--- src/rtl/can_crc_if.sv ---
// Bus interface for can_crc_engine.
// Carries frame control (start/abort/last), the data beat and its valid, and
// the status returned by the engine (busy, crc_done, crc_out, crc_ok, beat_cnt).
// master: the frame source (TX/RX framer or testbench).
// slave : the CRC engine.
interface can_crc_if #(
    parameter int unsigned CRC_W  = 15,
    parameter int unsigned DATA_W = 1,
    parameter int unsigned CNT_W  = 16
) ();

    // frame control and data, driven by the master
    logic              start;
    logic              abort;
    logic              data_valid;
    logic              last;
    logic [DATA_W-1:0] data_in;

    // status, driven by the engine
    logic              busy;
    logic              crc_done;
    logic              crc_ok;
    logic [CRC_W-1:0]  crc_out;
    logic [CNT_W-1:0]  beat_cnt;

    modport master (
        output start,
        output abort,
        output data_valid,
        output last,
        output data_in,
        input  busy,
        input  crc_done,
        input  crc_ok,
        input  crc_out,
        input  beat_cnt
    );

    modport slave (
        input  start,
        input  abort,
        input  data_valid,
        input  last,
        input  data_in,
        output busy,
        output crc_done,
        output crc_ok,
        output crc_out,
        output beat_cnt
    );

endinterface

--- src/rtl/can_crc_engine.sv ---
// Parametrised CRC generator/checker for the CAN TX/RX paths.
// Folds DATA_W bits per accepted beat into a CRC_W-bit register, MSB first,
// with frames delimited by start/last and cancelled by abort.
// Ports:
//   clk  - rising-edge clock
//   rst  - asynchronous, active-high reset
//   bus  - can_crc_if.slave: start, abort, data_valid, last, data_in in;
//          busy, crc_done, crc_out, crc_ok, beat_cnt out (all registered)
module can_crc_engine #(
    parameter int unsigned       CRC_W   = 15,
    parameter logic [CRC_W-1:0]  POLY    = CRC_W'(15'h4599),
    parameter logic [CRC_W-1:0]  INIT    = '0,
    parameter logic [CRC_W-1:0]  XOR_OUT = '0,
    parameter logic [CRC_W-1:0]  RESIDUE = '0,
    parameter int unsigned       DATA_W  = 1,
    parameter int unsigned       CNT_W   = 16
) (
    input  logic      clk,
    input  logic      rst,
    can_crc_if.slave  bus
);

    typedef enum logic [1:0] {
        IDLE  = 2'd0,
        ACCUM = 2'd1,
        DONE  = 2'd2
    } state_t;

    localparam logic [CNT_W-1:0] CNT_MAX = {CNT_W{1'b1}};
    localparam logic [CNT_W-1:0] CNT_ONE = CNT_W'(1);

    state_t            state;
    state_t            state_nxt;
    logic [CRC_W-1:0]  crc_reg;
    logic [CRC_W-1:0]  crc_nxt;
    logic [CNT_W-1:0]  cnt_reg;
    logic [CNT_W-1:0]  cnt_nxt;

    logic              busy_reg;
    logic              done_reg;
    logic              ok_reg;
    logic [CRC_W-1:0]  crc_out_reg;

    logic              busy_nxt;
    logic              done_nxt;
    logic              ok_nxt;
    logic [CRC_W-1:0]  crc_out_nxt;

    // One full beat of the serial LFSR step, unrolled DATA_W times, MSB first.
    function automatic logic [CRC_W-1:0] crc_step(
        input logic [CRC_W-1:0]  crc_in,
        input logic [DATA_W-1:0] data
    );
        logic [CRC_W-1:0] c;
        logic             fb;
        c = crc_in;
        for (int i = int'(DATA_W) - 1; i >= 0; i--) begin
            fb = c[CRC_W-1] ^ data[i];
            c  = {c[CRC_W-2:0], 1'b0};
            if (fb) begin
                c = c ^ POLY;
            end
        end
        return c;
    endfunction

    // State, datapath and output registers.
    always_ff @(posedge clk or posedge rst) begin
        if (rst) begin
            state       <= IDLE;
            crc_reg     <= INIT;
            cnt_reg     <= '0;
            busy_reg    <= 1'b0;
            done_reg    <= 1'b0;
            ok_reg      <= 1'b0;
            crc_out_reg <= INIT ^ XOR_OUT;
        end else begin
            state       <= state_nxt;
            crc_reg     <= crc_nxt;
            cnt_reg     <= cnt_nxt;
            busy_reg    <= busy_nxt;
            done_reg    <= done_nxt;
            ok_reg      <= ok_nxt;
            crc_out_reg <= crc_out_nxt;
        end
    end

    // Next state and datapath: abort beats start beats data_valid.
    always_comb begin
        state_nxt = state;
        crc_nxt   = crc_reg;
        cnt_nxt   = cnt_reg;

        if (bus.abort) begin
            state_nxt = IDLE;
            crc_nxt   = INIT;
            cnt_nxt   = '0;
        end else if (bus.start) begin
            // a beat arriving with start is folded onto INIT, not the old value
            if (bus.data_valid) begin
                crc_nxt   = crc_step(INIT, bus.data_in);
                cnt_nxt   = CNT_ONE;
                state_nxt = bus.last ? DONE : ACCUM;
            end else begin
                crc_nxt   = INIT;
                cnt_nxt   = '0;
                state_nxt = ACCUM;
            end
        end else begin
            unique case (state)
                ACCUM: begin
                    if (bus.data_valid) begin
                        crc_nxt = crc_step(crc_reg, bus.data_in);
                        // counter saturates; the CRC keeps folding regardless
                        cnt_nxt = (cnt_reg == CNT_MAX) ? cnt_reg : cnt_reg + CNT_ONE;
                        if (bus.last) begin
                            state_nxt = DONE;
                        end
                    end
                end
                IDLE, DONE: begin
                    // beats are ignored outside a frame; everything holds
                end
                default: begin
                    state_nxt = IDLE;
                end
            endcase
        end
    end

    // Output decode from the next state so the flags are registered.
    always_comb begin
        busy_nxt    = 1'b0;
        done_nxt    = 1'b0;
        ok_nxt      = 1'b0;
        crc_out_nxt = crc_nxt ^ XOR_OUT;

        busy_nxt = (state_nxt == ACCUM);
        done_nxt = (state_nxt == DONE);
        ok_nxt   = done_nxt && (crc_nxt == RESIDUE);
    end

    assign bus.busy     = busy_reg;
    assign bus.crc_done = done_reg;
    assign bus.crc_ok   = ok_reg;
    assign bus.crc_out  = crc_out_reg;
    assign bus.beat_cnt = cnt_reg;

endmodule

--- src/flat_wrapper.sv ---
// flat-port wrapper written by rule: the top's interface ports become plain ports
module can_crc_engine_flat 
#(
    parameter int unsigned       CRC_W   = 15,
    parameter logic [CRC_W-1:0]  POLY    = CRC_W'(15'h4599),
    parameter logic [CRC_W-1:0]  INIT    = '0,
    parameter logic [CRC_W-1:0]  XOR_OUT = '0,
    parameter logic [CRC_W-1:0]  RESIDUE = '0,
    parameter int unsigned       DATA_W  = 1,
    parameter int unsigned       CNT_W   = 16
)
  (clk, rst, bus_start, bus_abort, bus_data_valid, bus_last, bus_data_in, bus_busy, bus_crc_done, bus_crc_ok, bus_crc_out, bus_beat_cnt);
  can_crc_if #(.CRC_W(CRC_W), .DATA_W(DATA_W), .CNT_W(CNT_W)) bus_i ();
  input  logic clk;
  input  logic rst;
  input wire logic [$bits(bus_i.start)-1:0] bus_start;
  input wire logic [$bits(bus_i.abort)-1:0] bus_abort;
  input wire logic [$bits(bus_i.data_valid)-1:0] bus_data_valid;
  input wire logic [$bits(bus_i.last)-1:0] bus_last;
  input wire logic [$bits(bus_i.data_in)-1:0] bus_data_in;
  output wire logic [$bits(bus_i.busy)-1:0] bus_busy;
  output wire logic [$bits(bus_i.crc_done)-1:0] bus_crc_done;
  output wire logic [$bits(bus_i.crc_ok)-1:0] bus_crc_ok;
  output wire logic [$bits(bus_i.crc_out)-1:0] bus_crc_out;
  output wire logic [$bits(bus_i.beat_cnt)-1:0] bus_beat_cnt;
  assign bus_i.start = bus_start;
  assign bus_i.abort = bus_abort;
  assign bus_i.data_valid = bus_data_valid;
  assign bus_i.last = bus_last;
  assign bus_i.data_in = bus_data_in;
  assign bus_busy = bus_i.busy;
  assign bus_crc_done = bus_i.crc_done;
  assign bus_crc_ok = bus_i.crc_ok;
  assign bus_crc_out = bus_i.crc_out;
  assign bus_beat_cnt = bus_i.beat_cnt;
  can_crc_engine #(.CRC_W(CRC_W), .POLY(POLY), .INIT(INIT), .XOR_OUT(XOR_OUT), .RESIDUE(RESIDUE), .DATA_W(DATA_W), .CNT_W(CNT_W)) u_core (.clk(clk), .rst(rst), .bus(bus_i));
endmodule
--- config.mk ---
export PLATFORM = asap7
export DESIGN_NAME = can_crc_engine_flat
export DESIGN_NICKNAME = d
export VERILOG_FILES = /design/src/rtl/can_crc_if.sv /design/src/rtl/can_crc_engine.sv /design/src/flat_wrapper.sv
export SDC_FILE = /design/constraint.sdc
export NUM_CORES = 1
export LEC_CHECK = 0
export BUFFER_PORTS_ARGS = -buffer_cell BUFx4_ASAP7_75t_R
export CORE_MARGIN = 1.2
export CORE_UTILIZATION = 28
export CORNER = TC
export CTS_CLUSTER_DIAMETER = 15
export DETAILED_ROUTE_END_ITERATION = 8
export PLACE_DENSITY = 0.5
export RECOVER_POWER = 50
export SLEW_MARGIN = 40
export SYNTH_ARGS = -nofsm -noshare
export SYNTH_HDL_FRONTEND = slang
export SYNTH_SLANG_ARGS = --single-unit
--- constraint.sdc ---
# times in ps, capacitances in fF
create_clock -name clk -period 420 [get_ports clk]
set_clock_uncertainty 5 [all_clocks]
set_input_delay 42 -clock clk [delete_from_list [all_inputs] [get_ports clk]]
set_output_delay 42 -clock clk [all_outputs]
set_load 2 [all_outputs]
### Word level (Yosys, flattened, before mapping)

Index checks and enable logic that the tools add are counted.

* $add $sub $neg: 1
* div/mod/pow operators: 0
* order comparisons: 0
* bitwise logic cells: 2
* multipliers: 0
* shift operators: 0
* reduce and logical (&&, ||, !) cells: 7
* multiplexer cells: 20
* equality and inequality tests: 6

Operators with widths (count)
* $mux 15: 7
* $mux 16: 5
* $add 16x1->16 const B: 1
* $eq 16x16->1 const B: 1
* $logic_not 15->1: 1
* $mux 2: 6
* $not 7->7: 1
* $reduce_bool 3->1: 2
* $eq 2x1->1 const B: 2
* $eq 2x2->1 const B: 2
* $pmux 2 s2: 1
* $ne 3x3->1 const B: 1
* $reduce_and 3->1: 1
* $logic_not 2->1: 1
* $reduce_or 2->1: 1
* $logic_and 1x1->1: 1
* $mux 1: 1
* $xor 1x1->1: 1

* latch bits: 0
* register bits: 36
* bits in read-only memories: 0
* memories: 0
* RAM bits: 0
* output and inout bits: 34

### Logic depth before layout (Yosys ltp)

Gate-level depths: netlist of the first run.

* word-level depth: 8
* gate-level depth with buffers: 9

### Worst setup path after synthesis of the first run

Ideal clock, no wire load.

* path type: register -> register
* start point: register u_core.cnt_reg[1], in the netlist u_core.bus.beat_cnt[1]
* end point: register u_core.cnt_reg[10], in the netlist u_core.bus.beat_cnt[10]
* data required time: 395.3 ps
* library setup time: 19.7 ps
* clock period less this slack: 302.0 ps
* slack: 118.0 ps
* data arrival time: 277.2 ps
* stages on the path, launching flop included: 7
* buffers on the path: 0
* cell sequence: DFFASRHQNx1 OR4x1 OR4x1 OAI21x1 OR4x2 OR3x1 AND3x2

* cells in the longest elaborated chain, start to end: 6
* elaborated cells between the ends (all ways): 9
* classes of those cells: add/sub: 1; eq/ne: 2; mux: 5; reduce/logical: 1

RTL lines
* start, declared: line can_crc_engine.sv:36 `logic [CNT_W-1:0] cnt_reg;`
* start signal, assigned: line can_crc_engine.sv:80 `cnt_reg <= cnt_nxt;`
* $add 16x1->16: line can_crc_engine.sv:115 `cnt_nxt = (cnt_reg == CNT_MAX) ? cnt_reg : cnt_reg + CNT_ONE;`
* $mux 16: line can_crc_engine.sv:115
* $mux 16: line can_crc_engine.sv:112 `if (bus.data_valid) begin`
* $mux 16: line can_crc_engine.sv:110 `unique case (state)`
* $mux 16: line can_crc_engine.sv:98 `end else if (bus.start) begin`
* $mux 16: line can_crc_engine.sv:94 `if (bus.abort) begin`

Several ways; a longest one is shown, not always the timed one. The select of a mux whose other input is x is not followed.
A chain may end at the register's enable or synchronous reset.

==> flow_summary.ini, run 1 <==
[logic_synthesis]
netlist_area_sq_um = 28.9
synth_top_area_share_pct = 44.6
syn_inst = 208
synth-seq-cells = 34
ys_types = 32
avgSynthCellArea_sq_um = 0.139
ys_warn_count = 1
synth-seq-area-share_pct = 44.6
synth_ff_type = DFFASRHQNx1
synth_area_leaders = DFFASRHQNx1 (45%), INVx1 (5.5%), XNOR2x2 (5.0%)
yosysTopAreaCell = DFFASRHQNx1
async_flop_share_pct = 100

[placed_design]
place_hpwl_um = 455
io_buffers = 40
gp_congestion = 0.493

[global_routing]
grt_first_pass_wirelength_um = 931
grt_use_total_pct = 4.56
globalRouteOverflowTotal = 0
grt_max_degree = 19
grt_pass1_vias = 1910

[critical_path]
r2r_slack_ps = 63
cp.required_ps = 454
cp-end-kind = flip-flop
start_kind = flip-flop
reg2regPathDepth = 5
critPathMaxFanout = 16
worstReg2RegEnd = u_core.bus.beat_cnt[10]
cp.arrival_ps = 391
critPathKind = reg -> reg
r2r-start = u_core.bus.crc_done

[route]
drt-initial-drc-count = 16
drt-vias-per-instance = 5.67
wl_per_cell_um = 1.67
drtPass1Iterations = 2
route.detailed.drc = 0
routed_wl_um = 588
num_vias = 2000
ant_nets = 0

[min_path]
hold_path_end = u_core.bus.busy
min_from = bus_data_valid
holdCritPathClass = in -> reg
holdPathStages = 2

[sta]
rsz0062_at_grt = no
slew_headroom_pct = 55.0
hold_violations = 0
worst_pin_slew_ps = 144
worst_hold_slack_ps = 7.24
finalSetupViolations = 0
fin_crit_ps = 357
fmax_mhz = 2800
setup_tns_ps = 0
period_share_pct = 85.0
drv_slew = 0

[power]
power_frac_seq_pct = 40.3
switchingPower_uw = 53.8
power_uw = 146
power_frac_comb_pct = 20.4
max-vdd-ir-drop_uv = 1110
swShare_pct = 36.9
pwr_density_cell_nw_per_um2 = 4010
p_int_uw = 91.8
clock_power_share_pct = 39.3
p_leak_uw = 0.0293

[cells_and_area]
nNetsFinal = 285
post-route-util_pct = 36.0
syn2layout_area_growth_pct = 25.8
drive_gt1_share_pct = 34.8
largest_reg_flops = 16
antennaDiodeCount = 0

[clock_tree]
htreeDepth = 2
postCtsSetupRepairBufs = 0
cts_buffers = 5
cts_tree = built
cts_sinks = 34
clk_latency_ps = 54
worst_setup_hold_path_clk_slew_ps = 35
root_buffer = BUFx2
cts_buffer_depth = 2
cts_resized = 0

[die]
start_util_pct = 28.6
top_level_ports = 41
design.core.area_sq_um = 101
die_area_sq_um = 158
num_rows = 37
fp.dieH_um = 12.6
die_width_um = 12.6

[status]
status = complete, no violations

[run]
cap_violations = 0
-- cells in the final DEF, fill, tap and decap left out, types with 4 or more instances in the layout --
cell,instances
AND2x2,8
AND3x1,12
AND4x1,5
AO21x1,4
BUFx2,8
BUFx4,40
DFFASRHQNx1,34
INVx1,36
NAND2x1,15
NOR2x1,6
OA211x2,7
OA21x2,5
OAI21x1,6
OR2x2,4
OR3x1,13
OR4x1,4
TIEHIx1,34
XNOR2x1,4
XNOR2x2,9
-- repair_timing --
item,CTS,global route
hold buffers,1,1
endpoints found under the hold margin,1,1
setup endpoints to repair,0,0
-- logic make-up after synthesis --
group	synth area share, %
and+or+nand+nor	24.9
buffers and inverters	10.4
DFF	44.6
AOI/OAI and AO/OA	12.5
xor gates and xnor gates	7.42
other	0.152
-- worst max-delay path by stage --
stage,startpoint,endpoint,slack (ps),cells after the start
final,u_core.bus.crc_done,u_core.bus.beat_cnt[10],63,5
after global routing,u_core.bus.crc_done,u_core.bus.beat_cnt[10],52,5
after CTS,u_core.bus.crc_done,u_core.bus.beat_cnt[10],65,5
after detailed placement,u_core.bus.crc_done,u_core.bus.beat_cnt[10],68,5
after global placement,u_core.bus.crc_done,u_core.bus.beat_cnt[10],72,5
after floorplan,u_core.bus.beat_cnt[1],u_core.bus.beat_cnt[10],118,6
-- final cells by class --
class | count | area [sq um]
Clock buffer | 6 | 0.539
Clock inverter | 2 | 0.146
Fill cell | 524 | 64.6
Inverter | 38 | 1.69
Multi-Input combinational cell | 120 | 12.9
Sequential cell | 34 | 12.9
Tap cell | 74 | 2.16
Tie cell | 34 | 1.49
Timing Repair Buffer | 45 | 4.48
-- worst max-delay path: stages (launching register included) --
cell and delay (ps):
DFFASRHQNx1 85, AND3x1 87, OAI21x1 56, OR4x2 63
OAI21x1 15, AND3x2 29
-- Yosys cell counts (3+ instances only) --
library cell	instances
BUFx2	8
BUFx3	5
INVx1	36
OR4x1	4
OR4x2	3
AOI21x1	3
NAND2x1	15
XNOR2x1	4
NOR2x1	6
OAI21x1	6
OA211x2	7
AND3x1	12
AO21x1	4
DFFASRHQNx1	34
OA21x2	5
OR2x2	4
OR3x1	13
XNOR2x2	9
AND2x2	8
AND4x1	5
-- per-layer routing --
metal / part of all wire [%] / vias to the layer above / track usage (%) / wire (um)
M1: - / 771 / - / -
M2: 41 / 1108 / 10.0 / 243
M3: 48 / 96 / 8.86 / 285
M4: 6.6 / 25 / 1.87 / 39
M5: 3.2 / 0 / 1.54 / 19
M6: 0 / 0 / 0 / 0
M7: 0 / - / 0 / 0
-- power groups by stage --
| stage | Sequential (uW) | Clock (uW) | Combinational (uW) |
|---|---|---|---|
| floorplan | 60.4 | 0 | 23.5 |
| global placement | 60.7 | 0 | 29.7 |
| detailed placement | 60.8 | 0 | 29.7 |
| CTS | 58.7 | 57.5 | 29.9 |
| global route | 58.8 | 60.5 | 31.5 |
| finish | 58.7 | 57.2 | 29.7 |
-- through the flow --
step	instances	worst slack, ps	instance area (sq um)
after global routing	353	51.5	36.3
after CTS	352	65.1	36.3
after floorplan	241	118	30.3
final	353	62.9	36.3
after global placement	343	71.5	35.5
after detailed placement	343	68.2	35.5
(Power assumes the default switching activity.)
==> inputs of run 2 (changes only) <==
--- a/config.mk
+++ b/config.mk
@@ -11,7 +11,8 @@
 export CORNER = TC
 export CTS_CLUSTER_DIAMETER = 15
 export DETAILED_ROUTE_END_ITERATION = 8
-export PLACE_DENSITY = 0.5
+export GPL_ROUTABILITY_DRIVEN = 0
+export PLACE_DENSITY = 0.46
 export RECOVER_POWER = 50
 export SLEW_MARGIN = 40
 export SYNTH_ARGS = -nofsm -noshare
==> flow_summary.ini, run 2 (synthesized netlist as in run 1, its figures left out) <==
[die]
start_util_pct = 28.6
design.core.area_sq_um = 101
top_level_ports = 41
num_rows = 37
die_width_um = 12.6
fp.dieH_um = 12.6
die_area_sq_um = 158

[min_path]
holdCritPathClass = in -> reg

[status]
status = complete, no violations

[global_routing]
grt_max_degree = 35
grt_use_total_pct = 4.74
grt_pass1_vias = 1929
globalRouteOverflowTotal = 0
grt_first_pass_wirelength_um = 969

[clock_tree]
cts_resized = 0
cts_buffers = 5
postCtsSetupRepairBufs = 0
root_buffer = BUFx2
cts_sinks = 34
hold_buffers = 1
clk_latency_ps = 52
worst_setup_hold_path_clk_slew_ps = 33
cts_buffer_depth = 2
htreeDepth = 2
cts_tree = built

[placed_design]
dpl_cell_area_sq_um = 35.5
place_hpwl_um = 454
io_buffers = 40

[critical_path]
crit_chain = AND3x1 > OAI21x1 > OR4x2 > OAI21x1 > AND3x2
crit_family = simple AND/OR/NAND/NOR gates
cp.arrival_ps = 387
cp-end-kind = flip-flop
critPathMaxFanout = 16
max_stage_delay_ps = 87
start_kind = flip-flop
critPathKind = reg -> reg
crit_slowest_cell = AND3x1
cp.required_ps = 452
crit_top_cell = OAI21x1
critPathBufInv = 0

[sta]
rsz0062_at_grt = no
worst_pin_slew_ps = 151
drv_slew = 0
setup_tns_ps = 0
finalSetupViolations = 0
fmax_mhz = 2810
slew_headroom_pct = 52.9
hold_violations = 0
period_share_pct = 84.6
fin_crit_ps = 355

[cells_and_area]
antennaDiodeCount = 0
final_common_cell = BUFx4
final_area_sq_um = 36.4
syn2layout_area_growth_pct = 26.0
largest_reg_flops = 16
nNetsFinal = 284
drive_gt1_share_pct = 34.5
fill_cells = 534
final_cell_mix = BUFx4 (40), INVx1 (36), DFFASRHQNx1 (34), TIEHIx1 (34), NAND2x1 (15)
multi_input_area_sq_um = 12.9
regArea_sq_um = 12.9

[power]
pwr_density_cell_nw_per_um2 = 4230
p_leak_uw = 0.0295
max-vdd-ir-drop_uv = 1130

[run]
cap_violations = 0

[route]
ant_nets = 0
drt-initial-drc-count = 14
num_vias = 1949
routed_wl_um = 604
drtPass1Iterations = 2
drt-vias-per-instance = 5.54
wl_per_cell_um = 1.72
route.detailed.drc = 0
## run 2: cell types whose count changed in the layout (fill, tap and decap cells not counted), sizes merged
cell	previous run	this run
INV	40	38
BUF	51	52
## run 2: worst paths after layout
| path | start | slack [ps] | depth (start not counted) | endpoint |
|---|---|---|---|---|
| setup / recovery | u_core.bus.crc_done | 65 | 5 | u_core.bus.beat_cnt[10] |
| hold / removal | bus_last | 3 | 2 | u_core.bus.busy |
| setup reg to reg | u_core.bus.crc_done | 65 | 5 | u_core.bus.beat_cnt[10] |
| hold reg to reg | u_core.bus.beat_cnt[15] | 55 | 1 | u_core.bus.beat_cnt[15] |
| max in group asynchronous | rst | 337 | 3 | u_core.crc_reg[9] |
| min in group asynchronous | rst | 37 | 3 | u_core.bus.beat_cnt[3] |
## run 2: final cells by class
cell class | instances | area share, %
well taps | 74 | 5.93
tie cells | 34 | 4.09
inverters | 38 | 4.65
flip-flops and latches | 34 | 35.4
multi-input cells | 120 | 35.6
repair buffers | 44 | 12.1
clock buffers | 8 | 2.24
## run 2: where the power goes
group	leakage, uW	switching (uW)	total (uW)	internal (uW)
clock	0.000955	33.2	65.5	32.3
combinational	0.0236	16.7	29.6	12.9
sequential	0.00488	1.88	58.7	56.8
## run 2: per-stage QoR
step	power, uW	hold WS (ps)	utilization [%]	std cells	setup WS, ps
after floorplan	83.9	39.6	-	241	118
after global placement	90.5	56.6	35.2	343	70.0
after detailed placement	90.4	57.5	35.2	343	66.5
after CTS	155	3.36	36.1	352	63.6
after global routing	160	0.0397	36.1	352	51.4
final	154	3.24	36.1	352	64.6
## run 2: worst register-to-register path: stages (launching register included)
cell	delay [ps]
DFFASRHQNx1	84
AND3x1	87
OAI21x1	56
OR4x2	64
OAI21x1	17
AND3x2	29
## run 2: routing by layer
metal / track usage (%) / vias up / wire [um]
M7: 0 / - / 0
M6: 0 / 0 / 0
M5: 1.09 / 0 / 14
M4: 1.87 / 23 / 35
M3: 9.66 / 66 / 302
M2: 10.4 / 1094 / 251
M1: - / 766 / -
